[src/rtl/cal_pkg.sv]
// cal_pkg: shared types and helpers for the calculator divider.
//   cal_div_state_t : divider FSM states
//   CAL_W           : default operand width
//   clog2()         : bit width needed to count 0..n-1, never less than 1
package cal_pkg;

    localparam int CAL_W = 4;

    typedef enum logic [1:0] {
        IDLE = 2'd0,
        RUN  = 2'd1,
        DONE = 2'd2
    } cal_div_state_t;

    function automatic int clog2(input int n);
        int bits;
        int v;
        bits = 0;
        v    = n - 1;
        while (v > 0) begin
            bits = bits + 1;
            v    = v >> 1;
        end
        return (bits < 1) ? 1 : bits;
    endfunction

endpackage

[src/rtl/cal_div_step.sv]
// cal_div_step: one combinational restoring-division iteration.
// Ports:
//   pr      in  W   partial remainder before this step (always < b)
//   msb     in  1   next dividend bit shifted into the remainder
//   b       in  W   divisor
//   pr_next out W   partial remainder after the trial subtract
//   q_bit   out 1   quotient bit produced by this step
module cal_div_step
    import cal_pkg::*;
#(
    parameter int W = CAL_W
) (
    input  logic [W-1:0] pr,
    input  logic         msb,
    input  logic [W-1:0] b,
    output logic [W-1:0] pr_next,
    output logic         q_bit
);

    // The shifted remainder needs W+1 bits so the compare never wraps.
    logic [W:0]   trial;
    logic [W-1:0] diff;

    always_comb begin
        trial = {pr, msb};
        q_bit = (trial >= {1'b0, b});
        // When the subtract is taken the result is below b, so the low
        // W bits of the difference are exact.
        diff    = trial[W-1:0] - b;
        pr_next = q_bit ? diff : trial[W-1:0];
    end

endmodule

[src/rtl/cal_div.sv]
// cal_div: sequential unsigned restoring divider, one quotient bit per clock.
// Ports:
//   clk   in  1  clock, rising edge
//   rst   in  1  asynchronous active-high reset
//   start in  1  request, sampled in IDLE or DONE
//   a     in  W  dividend
//   b     in  W  divisor
//   q     out W  quotient (registered, holds until next completion)
//   r     out W  remainder (registered, holds until next completion)
//   busy  out 1  division in progress
//   done  out 1  one-cycle completion pulse
//   dz    out 1  divide-by-zero flag for the current result
module cal_div
    import cal_pkg::*;
#(
    parameter int W = CAL_W
) (
    input  logic         clk,
    input  logic         rst,
    input  logic         start,
    input  logic [W-1:0] a,
    input  logic [W-1:0] b,
    output logic [W-1:0] q,
    output logic [W-1:0] r,
    output logic         busy,
    output logic         done,
    output logic         dz
);

    localparam int CW = clog2(W);

    cal_div_state_t state, state_nx;

    logic [CW-1:0] cnt;
    logic [W-1:0]  dvd;
    logic [W-1:0]  quo;
    logic [W-1:0]  pr;
    logic [W-1:0]  div_b;
    logic [W-1:0]  pr_nx;
    logic          q_bit;
    logic          accept;

    cal_div_step #(.W(W)) u_step (
        .pr      (pr),
        .msb     (dvd[W-1]),
        .b       (div_b),
        .pr_next (pr_nx),
        .q_bit   (q_bit)
    );

    assign accept = start && ((state == IDLE) || (state == DONE));
    assign busy   = (state == RUN);

    always_ff @(posedge clk or posedge rst) begin
        if (rst) begin
            state <= IDLE;
        end else begin
            state <= state_nx;
        end
    end

    always_comb begin
        state_nx = state;
        case (state)
            IDLE, DONE: begin
                if (start) begin
                    state_nx = (b == '0) ? DONE : RUN;
                end else begin
                    state_nx = IDLE;
                end
            end
            RUN: begin
                if (cnt == '0) begin
                    state_nx = DONE;
                end
            end
            default: state_nx = IDLE;
        endcase
    end

    always_ff @(posedge clk or posedge rst) begin
        if (rst) begin
            cnt   <= '0;
            dvd   <= '0;
            quo   <= '0;
            pr    <= '0;
            div_b <= '0;
            q     <= '0;
            r     <= '0;
            dz    <= 1'b0;
            done  <= 1'b0;
        end else begin
            done <= 1'b0;
            if (accept) begin
                div_b <= b;
                if (b == '0) begin
                    // Divide-by-zero completes on the accepting edge.
                    q    <= '1;
                    r    <= a;
                    dz   <= 1'b1;
                    done <= 1'b1;
                end else begin
                    pr  <= '0;
                    dvd <= a;
                    quo <= '0;
                    cnt <= CW'(W - 1);
                    dz  <= 1'b0;
                end
            end else if (state == RUN) begin
                pr  <= pr_nx;
                dvd <= {dvd[W-2:0], 1'b0};
                quo <= {quo[W-2:0], q_bit};
                cnt <= cnt - CW'(1);
                if (cnt == '0) begin
                    q    <= {quo[W-2:0], q_bit};
                    r    <= pr_nx;
                    done <= 1'b1;
                end
            end
        end
    end

endmodule

[config.mk]
export PLATFORM = ihp-sg13g2
export DESIGN_NAME = cal_div
export DESIGN_NICKNAME = d
export VERILOG_FILES = /design/src/rtl/cal_pkg.sv /design/src/rtl/cal_div_step.sv /design/src/rtl/cal_div.sv
export SDC_FILE = /design/constraint.sdc
export NUM_CORES = 1
export LEC_CHECK = 0
export ABC_AREA = 1
export BUFFER_PORTS_ARGS = -buffer_cell sg13g2_buf_2
export CORE_ASPECT_RATIO = 0.8
export CORE_MARGIN = 25
export CORE_UTILIZATION = 35
export DETAILED_ROUTE_END_ITERATION = 8
export PLACE_DENSITY = 0.61
export RECOVER_POWER = 25
export SLEW_MARGIN = 20
export SYNTH_ARGS = -nofsm -noshare
export SYNTH_HDL_FRONTEND = slang
export SYNTH_HIERARCHICAL = 1
export SYNTH_SLANG_ARGS = --single-unit
[constraint.sdc]
create_clock -name clk -period 2.1 [get_ports clk]
set_input_delay 0.21 -clock clk [delete_from_list [all_inputs] [get_ports clk]]
set_output_delay 0.21 -clock clk [all_outputs]
set_load 0.005 [all_outputs]
Yosys cells after proc, flatten, opt, wreduce, memory -nomap -nowiden
Index checks and enable logic that the tools add are counted.
{"block": "classes", "addsub": 2, "n_lt_le_gt_ge": 1, "n_eq_ne": 5, "n_mux": 28, "n_reduce_logical": 10}
{"op": "2-to-1 mux 4 bit", "n": 15}
{"op": "2-to-1 mux 2 bit", "n": 6}
{"op": "2-to-1 mux 3 bit", "n": 2}
{"op": ">= comparator 5 x 4 -> 1 bit", "n": 1}
{"op": "logical NOT 2 bit", "n": 2}
{"op": "logical NOT 4 bit", "n": 1}
{"op": "2-to-1 mux 1 bit", "n": 4}
{"op": "inequality test 2 x 1 -> 1 bit, second input constant", "n": 2}
{"op": "case mux 2 bit (2 select lines)", "n": 1}
{"op": "nonzero test 2 bit", "n": 2}
{"op": "subtractor 4 bit", "n": 1}
{"op": "AND reduction 3 bit", "n": 1}
{"op": "equality test 2 x 1 -> 1 bit, second input constant", "n": 1}
{"op": "equality test 2 bit, second input constant", "n": 1}
{"op": "inequality test 2 bit, second input constant", "n": 1}
{"op": "AND reduction 2 bit", "n": 1}
{"op": "OR reduction 2 bit", "n": 1}
{"op": "subtractor 2 x 1 -> 2 bit, second input constant", "n": 1}
{"op": "logical AND 1 bit", "n": 1}
{"op": "logical OR 1 bit", "n": 1}
{"block": "word_totals", "reg_bits": 29, "out_inout_bits": 11}

Longest topological paths before layout
Gate-level depths: netlist of run 1.
{"block": "logic_depth", "depth_word": 5, "mapped_depth": 14}

Cells and area by module
Netlist of run 1, hierarchy kept.
{"module": "cal_div", "instances": 1, "cells_per_inst": 146, "area_per_inst_um2": 2393.2, "seq_area_each_um2": 1420.7}
{"module": "cal_div_step", "instances": 1, "cells_per_inst": 30, "area_per_inst_um2": 275.8, "seq_area_each_um2": 0.0}

Worst setup path before layout of run 1
No wires, ideal clock.
{"block": "synth_timing", "path_kind": "register to register", "startpoint": "reg div_b[0]", "endpoint": "reg r[1]", "setup_time_ps": 118, "arrival_ps": 938, "required_ps": 1982, "setup_slack_ps": 1044, "stages_incl_launch_ff": 14, "path_buffers": 0, "period_less_slack_ps": 1056, "path_cell_list": "dfrbpq_1 inv_2 nor2_2 o21ai_1 nand2_1 nand2_2 nand2_2 nand2_2 nor2_1 a21oi_1 inv_1 o21ai_1 nand2_1 nand2_1"}
{"block": "synth_via", "elab_chain_cells": 5, "word_cells_on_any_way": 6}
{"item": "start, declared", "line": "cal_div.sv:38", "source": "logic [W-1:0] div_b;"}
{"item": "start signal, assigned", "line": "cal_div.sv:87", "source": "div_b <= '0;"}
{"item": "start signal, assigned", "line": "cal_div.sv:95", "source": "div_b <= b;"}
{"item": ">= comparator 5 x 4 -> 1 bit", "line": "cal_div_step.sv:26", "source": "q_bit = (trial >= {1'b0, b});"}
{"item": "via q_bit", "line": "cal_div.sv:40", "source": "logic q_bit;"}
{"item": "2-to-1 mux 4 bit", "line": "cal_div_step.sv:30", "source": "pr_next = q_bit ? diff : trial[W-1:0];"}
{"item": "via pr_nx[1]", "line": "cal_div.sv:39", "source": "logic [W-1:0] pr_nx;"}
{"item": "2-to-1 mux 4 bit", "line": "cal_div.sv:114", "source": "if (cnt == '0) begin"}
{"item": "2-to-1 mux 4 bit", "line": "cal_div.sv:109", "source": "end else if (state == RUN) begin"}
{"item": "2-to-1 mux 4 bit", "line": "cal_div.sv:94", "source": "if (accept) begin"}
{"item": "end signal, assigned", "line": "cal_div.sv:116", "source": "r <= pr_nx;"}
{"item": "end, declared", "line": "cal_div.sv:24", "source": "output logic [W-1:0] r,"}
The timed path passes the listed nets, and every way through them passes these cells. The select of a mux whose other input is x is not followed.
A chain may end at the register's enable or synchronous reset.

Worst setup path in the final report of run 1
{"block": "layout_timing", "startpoint": "reg state[0]", "endpoint": "reg cnt[1]"}
{"block": "layout_via", "elab_chain_cells": 5, "word_cells_on_any_way": 9}
{"item": "start, declared", "line": "cal_div.sv:32", "source": "cal_div_state_t state, state_nx;"}
{"item": "start signal, assigned", "line": "cal_div.sv:58", "source": "state <= state_nx;"}
{"item": "equality test 2 bit / logical NOT 2 bit (equally long branches)", "line": "cal_div.sv:51", "source": "assign accept = start && ((state == IDLE) || (state == DONE));"}
{"item": "logical OR 1 bit", "line": "cal_div.sv:51"}
{"item": "logical AND 1 bit", "line": "cal_div.sv:51"}
{"item": "inequality test 2 bit (no source line) / nonzero test 2 bit (equally long branches)"}
{"item": "AND reduction 2 bit (no source line)"}
{"item": "end signal, assigned", "line": "cal_div.sv:106", "source": "cnt <= CW'(W - 1);"}
{"item": "end signal, assigned", "line": "cal_div.sv:113", "source": "cnt <= cnt - CW'(1);"}
{"item": "end, declared", "line": "cal_div.sv:34", "source": "logic [CW-1:0] cnt;"}
Several ways; a longest one is shown, not always the timed one.

==> results of run 1 <==
## registers in the layout, summed over array words and instances, names as in the netlist
| signal | cells |
|---|---|
| state | 2 |
| dz | 1 |
| cnt | 2 |
| quo | 3 |
| r | 4 |
| q | 4 |
| dvd | 4 |
| done | 1 |
| pr | 4 |
| div_b | 4 |
## final cells by class
type                       instances  area (µm²)
clock buffer                       9       130.6
clock inverter                     3       16.33
fill                             497        4291
inverter                          18       103.4
multi-input combinational        124        1085
sequential                        29        1421
timing repair buffer              34       283.0
## final timing paths
check / slack, ns / end
max in group asynchronous: 1.29 / dvd[0]
min: 0.19 / div_b[2]
max: 0.83 / cnt[1]
min in group asynchronous: 0.34 / state[1]
max reg2reg: 0.83 / cnt[1]
min reg2reg: 0.30 / dvd[2]
## cell usage in the layout, fill, tap and decap left out
| cell | netlist | final |
|---|---|---|
| nor2b_1 | 1 | 1 |
| nand3b_1 | 1 | 1 |
| nor2_1 | 7 | 8 |
| nand3_1 | 22 | 22 |
| inv_1 | 15 | 18 |
| inv_2 | 3 | 3 |
| nand2_1 | 56 | 56 |
| mux2_1 | 4 | 4 |
| dfrbpq_1 | 29 | 29 |
| buf_4 | 2 | 9 |
| a21oi_1 | 3 | 3 |
| xnor2_1 | 4 | 4 |
| nand2_2 | 6 | 6 |
| o21ai_1 | 11 | 11 |
| nor2_2 | 3 | 2 |
| buf_2 | 3 | 20 |
| nand2b_1 | 6 | 6 |
| buf_1 | 0 | 14 |
## critical path, cell delays in order (launching register included)
cell and delay, ns:
dfrbpq_1 0.18, nor2_1 0.26, buf_1 0.22, buf_1 0.19, inv_1 0.12, nand3b_1 0.07
nand2_1 0.06, nand2_1 0.04
## stage by stage
stage | hold slack (ns) | cell area, µm²
2_1_floorplan | 0.2677 | 2669
3_3_place_gp | 0.2850 | 2898
3_5_place_dp | 0.2898 | 2898
4_1_cts | 0.1787 | 3045
5_1_grt | 0.1660 | 3039
6_report | 0.1882 | 3039
## power by group
group | total, mW | internal [mW] | switching, mW
registers | 1.19 | 1.09 | 0.0949
clock network | 0.294 | 0.160 | 0.134
logic | 0.775 | 0.332 | 0.443
## layer usage
metal,GRT usage,vias to the layer above,part of all wire
Metal1,-,658,-
Metal2,0.09211,496,0.53
Metal3,0.06623,4,0.47
Metal4,0.0009985,0,0.0078
Metal5,0,-,0
## cell families after synthesis
family / share of synthesized area
AOI/OAI and AO/OA: 0.04759
buffers and inverters: 0.05982
and+or+nand+nor: 0.3114
xor gates and xnor gates: 0.02175
DFF: 0.5323
muxes: 0.02719
==> results.py, run 1 <==
metrics = {
    "layout": {
        "area_growth_pct": 13.87,
        "instances_no_fill": 217,
        "antennaDiodeCount": 0,
        "nets": 227,
        "fin_util": 0.4146,
        "drive_gt1_frac": 0.1843,
    },
    "clock_network": {
        "cts_root_buf": "buf_4",
        "cts_hold_buffers": 0,
        "path_clk_slew_ns": 0.04,
        "cts.path.max_buffers": 2,
        "insertion_delay_ns": 0.22,
        "cts.sinks": 29,
        "cts.repair.resized": 0,
        "postCtsSetupBuffers": 0,
        "numCtsBuffers": 9,
        "cts_tree": "done",
        "htreeDepth": 3,
    },
    "sta": {
        "fin_crit_sh": 0.6029,
        "worst_pin_slew_ns": 0.3146,
        "setup-tns-final_ns": 0,
        "slew_violations": 0,
        "rsz0062_at_grt": "no",
        "slew_headroom": 0.8745,
        "fmax_mhz": 789.8,
        "timing.final.crit_period_ns": 1.266,
        "skew_ns": 0.002787,
        "final.setup.worst_slack_ns": 0.8339,
        "setup_viol": 0,
        "hold_viol_final": 0,
        "drv_fanout": 0,
    },
    "synth": {
        "synthTopCellsByCount": "nand2_1 (56), dfrbpq_1 (29), nand3_1 (22)",
        "syn_nets": 187,
        "seq_area_frac_synth": 0.5323,
        "synth_ff_type": "dfrbpq_1",
        "yosysMostFrequentCell": "nand2_1",
        "ys_types": 17,
        "synth_warnings": 4,
        "syn-cell-area_mm2": 0.002669,
        "ys_ff_latch": 29,
        "postSynthAreaPerCell_um2": 15.16,
        "yosysTopAreaCellShare": 0.5323,
        "netlist_top_cells_area": "dfrbpq_1 (53%), nand2_1 (15%), nand3_1 (7.5%), o21ai_1 (3.7%), inv_1 (3.1%)",
        "synth_top_area_cell": "dfrbpq_1",
        "synth_cells": 176,
    },
    "detailed_routing": {
        "wl_metal3_mm": 2.216,
        "wl_mm": 4.748,
        "firstDrtPassIters": 4,
        "wire_per_inst_um": 21.88,
        "metal2_length_mm": 2.494,
        "wl_metal4_um": 37,
        "vias": 1158,
        "final_antenna_net_count": 0,
        "route.detailed.drc": 0,
        "first_iter_violations": 55,
        "vias_per_cell": 5.336,
    },
    "setup_path": {
        "critPathKind": "flip-flop to flip-flop",
        "required_ns": 2.20,
        "crit_start": "state[0]",
        "reg2reg_depth": 7,
        "startpoint_type": "flip-flop",
        "endpoint_kind": "flip-flop",
        "cp.arrival_ns": 1.37,
        "crit_fanout": 8,
        "r2r-start": "state[0]",
    },
    "placement": {
        "dpl.cell_count": 205,
        "post-place-ws_ns": 0.8467,
        "gp_congestion": 0.4846,
        "post-dp-hpwl_mm": 3.775,
        "io_buffer_count": 21,
    },
    "flow_run": {
        "drv_cap": 0,
    },
    "min_path": {
        "holdPathStages": 2,
        "hold_class": "input pin to flip-flop",
        "hold_start": "b[2]",
    },
    "floorplanning": {
        "io_pins": 22,
        "die_w_um": 147.6,
        "row_count": 20,
        "coreArea_mm2": 0.007330,
        "die_height_um": 128.1,
        "tapCellCount": 0,
        "initial_core_util": 0.3641,
        "dieArea_mm2": 0.01891,
    },
    "run_status": {
        "status": "completed",
    },
    "grt": {
        "grt_use_total": 0.03903,
        "grt_pass1_vias": 1307,
        "overflow": 0,
        "grt_first_pass_wirelength_mm": 7.927,
        "grt_antenna_before_repair": 0,
        "grt_max_degree": 9,
    },
    "power": {
        "power_mw": 2.255,
        "powerDensity_mw_per_mm2": 741.9,
        "p_leak_nw": 275.0,
        "vdd_drop_max_mv": 7.396,
    },
}
(Power assumes the default switching activity.)
==> inputs of run 2 (changes only) <==
--- a/config.mk
+++ b/config.mk
@@ -11,7 +11,7 @@
 export CORE_MARGIN = 25
 export CORE_UTILIZATION = 35
 export DETAILED_ROUTE_END_ITERATION = 8
-export PLACE_DENSITY = 0.61
+export PLACE_DENSITY = 0.63
 export RECOVER_POWER = 25
 export SLEW_MARGIN = 20
 export SYNTH_ARGS = -nofsm -noshare
==> constraint.sdc (replaced) <==
create_clock -name clk -period 1.1 [get_ports clk]
set_input_delay 0.11 -clock clk [delete_from_list [all_inputs] [get_ports clk]]
set_output_delay 0.11 -clock clk [all_outputs]
set_load 0.005 [all_outputs]
==> results.py, run 2 (synthesis results as in run 1) <==
metrics = {
    "floorplanning": {
        "die_w_um": 147.6,
        "initial_core_util": 0.3641,
        "die_height_um": 128.1,
        "tapCellCount": 0,
        "io_pins": 22,
        "coreArea_mm2": 0.007330,
        "dieArea_mm2": 0.01891,
        "row_count": 20,
    },
    "power": {
        "p_switching_mw": 1.394,
        "powerDensity_mw_per_mm2": 1424,
        "pwr-share-comb": 0.395,
        "p_sw_frac": 0.3006,
        "clkPwrFrac": 0.120,
        "vdd_drop_max_mv": 9.865,
        "p_int_mw": 3.244,
        "power_mw": 4.639,
        "p_leak_nw": 267.9,
        "p_seq_frac": 0.485,
    },
    "sta": {
        "drv_fanout": 0,
        "fin_crit_sh": 1.037,
        "hold_viol_final": 0,
        "fmax_mhz": 876.7,
        "timing.final.crit_period_ns": 1.141,
        "setup_viol": 2,
        "slew_violations": 0,
        "holdWs_ns": 0.08878,
        "final.setup.worst_slack_ns": -0.04069,
        "rsz0062_at_grt": "yes",
        "skew_ns": 0.004878,
        "slew_headroom": 0.9066,
        "worst_pin_slew_ns": 0.2341,
    },
    "layout": {
        "multi_input_area_mm2": 0.001110,
        "instances_no_fill": 238,
        "area_growth_pct": 22.03,
        "layout_commonest_cell": "nand2_1",
        "antennaDiodeCount": 0,
        "final-seq-area_mm2": 0.001424,
        "fill_cells": 466,
        "nets": 248,
        "mostFrequentLayoutCells": "nand2_1 (54), buf_1 (29), dfrbpq_1 (27)",
        "drive_gt1_frac": 0.2311,
    },
    "detailed_routing": {
        "final_antenna_net_count": 0,
        "vias_per_cell": 5.214,
        "firstDrtPassIters": 4,
        "wire_per_inst_um": 20.82,
        "wl_mm": 4.954,
        "vias": 1241,
        "route.detailed.drc": 0,
        "first_iter_violations": 50,
    },
    "placement": {
        "io_buffer_count": 21,
        "gp_congestion": 0.4741,
        "dpl.cell_count": 222,
        "post-dp-hpwl_mm": 3.831,
    },
    "grt": {
        "grt_first_pass_wirelength_mm": 8.143,
        "overflow": 0,
        "grt_antenna_before_repair": 0,
        "grt_max_degree": 9,
        "grt_use_total": 0.04005,
        "grt_pass1_vias": 1341,
    },
    "setup_path": {
        "slowest_stage": "dfrbpq_2",
        "required_ns": 1.20,
        "path_cells": "inv_2 -> nor2_2 -> o21ai_1 -> nand2_1 -> nand2_2 -> nand2_2 -> nand2_2 -> buf_1 -> nor2_1 -> a21oi_2 -> inv_2 -> o21ai_1 -> nand2_1 -> nand2_1",
        "crit_path_max_incr_delay_ns": 0.19,
        "startpoint_type": "flip-flop",
        "crit_fanout": 7,
        "critPathKind": "flip-flop to flip-flop",
        "cp.arrival_ns": 1.24,
        "endpoint_kind": "flip-flop",
    },
    "clock_network": {
        "path_clk_slew_ns": 0.04,
        "cts.path.max_buffers": 2,
        "cts_tree": "done",
        "cts.sinks": 29,
        "numCtsBuffers": 9,
        "htreeDepth": 3,
        "insertion_delay_ns": 0.22,
        "cts_root_buf": "buf_4",
    },
    "flow_run": {
        "drv_cap": 0,
    },
    "run_status": {
        "violations": "negative setup slack",
        "status": "finished with violations",
    },
    "min_path": {
        "hold_class": "input pin to flip-flop",
    },
}
==> run 2: area by class of cell <==
class                      count  share of cell area
sequential                    29              0.4373
multi-input combinational    124              0.3409
timing repair buffer          55              0.1432
clock buffer                   9             0.04011
inverter                      18             0.03343
clock inverter                 3            0.005014
==> run 2: timing repair <==
| item | in CTS | in global routing |
|---|---|---|
| setup endpoints to repair | 1 | 9 |
| pin swaps | 6 | 7 |
| endpoints found under the hold margin | 0 | 0 |
| hold buffers | 0 | 0 |
| resized for setup | 3 | 7 |
| setup buffers | 3 | 5 |
==> run 2: final timing paths <==
kind / startpoint / to / slack, ns / depth (start not counted)
worst max-delay path: div_b[0] / r[2] / -0.04 / 14
min in group asynchronous: rst / quo[0] / 0.19 / 2
worst max register to register: div_b[0] / r[2] / -0.04 / 14
worst min register to register: quo[2] / quo[2] / 0.29 / 2
max in group asynchronous: rst / div_b[2] / 0.61 / 3
worst min-delay path: b[3] / div_b[3] / 0.09 / 2
==> run 2: metrics by stage <==
stage,util,worst slack [ns],TNS (ns),instance area [µm²]
final,0.4443,-0.04069,-0.07502,3257
after global routing,0.4443,-0.1934,-0.6798,3257
after CTS,0.4408,-0.01856,-0.01856,3231
after detailed placement,0.4158,-0.004428,-0.004428,3048
after global placement,0.4158,0.02257,0,3048
after floorplan,-,0.04407,0,2669
==> run 2: critical path, delay by kind of cell (launching register included) <==
family / cells / cell delay, ns
compound gates: 3 / 0.26
buf+inv: 3 / 0.14
flops: 1 / 0.19
simple gates: 8 / 0.43
==> run 2: power by group through the flow <==
| stage | combinational, mW | sequential [mW] | clock, mW |
|---|---|---|---|
| 6_report | 1.83 | 2.25 | 0.559 |
| 5_1_grt | 2.10 | 2.29 | 0.621 |
| 4_1_cts | 1.80 | 2.25 | 0.575 |
| 3_5_place_dp | 1.69 | 2.26 | 0 |
| 3_3_place_gp | 1.69 | 2.26 | 0 |
| 2_1_floorplan | 1.10 | 2.24 | 0 |
==> run 2: metal layers <==
metal   track usage  routed length (µm)
Metal5            0                   0
Metal4     0.001498                  40
Metal3      0.06978                2295
Metal2      0.09161                2618
==> inputs of run 3 (changes only) <==
--- a/config.mk
+++ b/config.mk
@@ -9,9 +9,9 @@
 export BUFFER_PORTS_ARGS = -buffer_cell sg13g2_buf_2
 export CORE_ASPECT_RATIO = 0.8
 export CORE_MARGIN = 25
-export CORE_UTILIZATION = 35
+export CORE_UTILIZATION = 51
 export DETAILED_ROUTE_END_ITERATION = 8
-export PLACE_DENSITY = 0.63
+export PLACE_DENSITY = 0.84
 export RECOVER_POWER = 25
 export SLEW_MARGIN = 20
 export SYNTH_ARGS = -nofsm -noshare
==> results.py, run 3 (synthesis results as in run 1) <==
metrics = {
    "sta": {
        "slew_violations": 0,
        "slew_headroom": 0.9098,
        "fin_crit_sh": 1.102,
        "hold_viol_final": 0,
        "fmax_mhz": 824.7,
        "worst_pin_slew_ns": 0.2261,
        "final.setup.worst_slack_ns": -0.1125,
        "holdWs_ns": 0.09433,
        "setup_viol": 7,
        "skew_ns": 0.005774,
        "timing.final.crit_period_ns": 1.213,
        "drv_fanout": 0,
        "rsz0062_at_grt": "yes",
    },
    "power": {
        "p_switching_mw": 1.545,
        "power_mw": 4.822,
        "powerDensity_mw_per_mm2": 1476,
        "p_seq_frac": 0.472,
        "pwr-share-comb": 0.412,
        "clkPwrFrac": 0.116,
        "vdd_drop_max_mv": 15.49,
        "p_int_mw": 3.277,
        "p_sw_frac": 0.3204,
        "p_leak_nw": 121.5,
    },
    "grt": {
        "grt_antenna_before_repair": 0,
        "grt_use_total": 0.05255,
        "grt_max_degree": 9,
        "grt_pass1_vias": 1368,
        "grt_first_pass_wirelength_mm": 8.546,
        "overflow": 0,
    },
    "clock_network": {
        "cts_tree": "done",
        "numCtsBuffers": 9,
        "htreeDepth": 3,
        "cts_root_buf": "buf_4",
        "cts.path.max_buffers": 2,
        "cts.sinks": 29,
        "path_clk_slew_ns": 0.04,
        "insertion_delay_ns": 0.22,
    },
    "floorplanning": {
        "row_count": 16,
        "initial_core_util": 0.5505,
        "die_w_um": 130.9,
        "coreArea_mm2": 0.004848,
        "tapCellCount": 0,
        "io_pins": 22,
        "dieArea_mm2": 0.01501,
        "die_height_um": 114.7,
    },
    "detailed_routing": {
        "first_iter_violations": 100,
        "wire_per_inst_um": 23.10,
        "vias_per_cell": 5.883,
        "wl_metal4_um": 535,
        "firstDrtPassIters": 4,
        "route.detailed.drc": 0,
        "final_antenna_net_count": 0,
        "metal2_length_mm": 2.946,
        "vias": 1406,
        "wl_mm": 5.521,
        "wl_metal3_mm": 2.036,
    },
    "placement": {
        "gp_congestion": 0.4544,
        "post-dp-hpwl_mm": 4.000,
        "io_buffer_count": 21,
    },
    "layout": {
        "nets": 249,
        "mostFrequentLayoutCells": "nand2_1 (51), buf_1 (29), buf_2 (27)",
        "area_growth_pct": 22.43,
        "layout_commonest_cell": "nand2_1",
        "antennaDiodeCount": 0,
        "drive_gt1_frac": 0.2636,
    },
    "setup_path": {
        "startpoint_type": "flip-flop",
        "critPathKind": "flip-flop to flip-flop",
        "cp.arrival_ns": 1.31,
        "endpoint_kind": "flip-flop",
        "required_ns": 1.20,
        "crit_fanout": 5,
    },
    "min_path": {
        "hold_class": "input pin to flip-flop",
    },
    "run_status": {
        "status": "finished with violations",
        "violations": "negative setup slack",
    },
    "flow_run": {
        "drv_cap": 0,
    },
}
-- run 3: timing repair --
action                     4_1_cts  5_1_grt
hold buffers                     0        0
gates resized for setup          9       11
setup buffers                    8        4
cloned                           0        0
setup endpoints to repair        3       14
pin swaps                       12       12
-- run 3: worst paths after layout --
kind                       startpoint       end  slack (ns)  depth (start not counted)
min in group asynchronous         rst      r[2]        0.25                          2
min                              b[0]  div_b[0]        0.09                          2
max                          div_b[1]      r[0]       -0.11                         13
min reg2reg                      q[1]      q[1]        0.30                          2
max reg2reg                  div_b[1]      r[0]       -0.11                         13
max in group asynchronous         rst  div_b[1]        0.56                          3
-- run 3: cell type report --
cell class                      count  area [µm²]
Inverter                           18       110.7
Sequential cell                    29        1426
Clock inverter                      3       16.33
Clock buffer                        9       130.6
Timing Repair Buffer               56       455.4
Multi-Input combinational cell    124        1129
Fill cell                         228        1580
-- run 3: routing by layer --
| layer | global-route usage | part of all wire |
|---|---|---|
| Metal5 | 0 | 0.00036 |
| Metal2 | 0.1445 | 0.53 |
| Metal3 | 0.06998 | 0.37 |
| Metal4 | 0.007624 | 0.097 |
-- run 3: worst max-delay path, stage by stage, from the launching register on --
cell,delay [ns]
dfrbpq_2,0.20
inv_4,0.03
nor2_2,0.03
o21ai_1,0.13
nand2_1,0.09
nand2_2,0.05
nand2_2,0.06
nand2_2,0.07
nand3_1,0.09
nand2_2,0.06
inv_2,0.03
o21ai_1,0.13
nand2_1,0.08
nand2_1,0.04
-- run 3: power groups by stage --
stage / Clock (mW) / Sequential, mW / Combinational [mW]
2_1_floorplan: 0 / 2.24 / 1.10
3_3_place_gp: 0 / 2.25 / 1.55
3_5_place_dp: 0 / 2.27 / 1.64
4_1_cts: 0.572 / 2.25 / 1.83
5_1_grt: 0.612 / 2.30 / 2.22
6_report: 0.562 / 2.27 / 1.99
-- run 3: per-stage QoR --
step                      utilization  worst slack (ns)  setup TNS [ns]  instance area (µm²)  std cells
after CTS                      0.6632          -0.07718         -0.2294                 3215        236
after global routing           0.6740           -0.1957          -1.166                 3268        239
after floorplan                     -           0.04407               0                 2669        176
final                          0.6740           -0.1125         -0.5361                 3268        239
after global placement         0.6149           0.03593               0                 2981        216
after detailed placement       0.6149          -0.08440         -0.1504                 2981        216
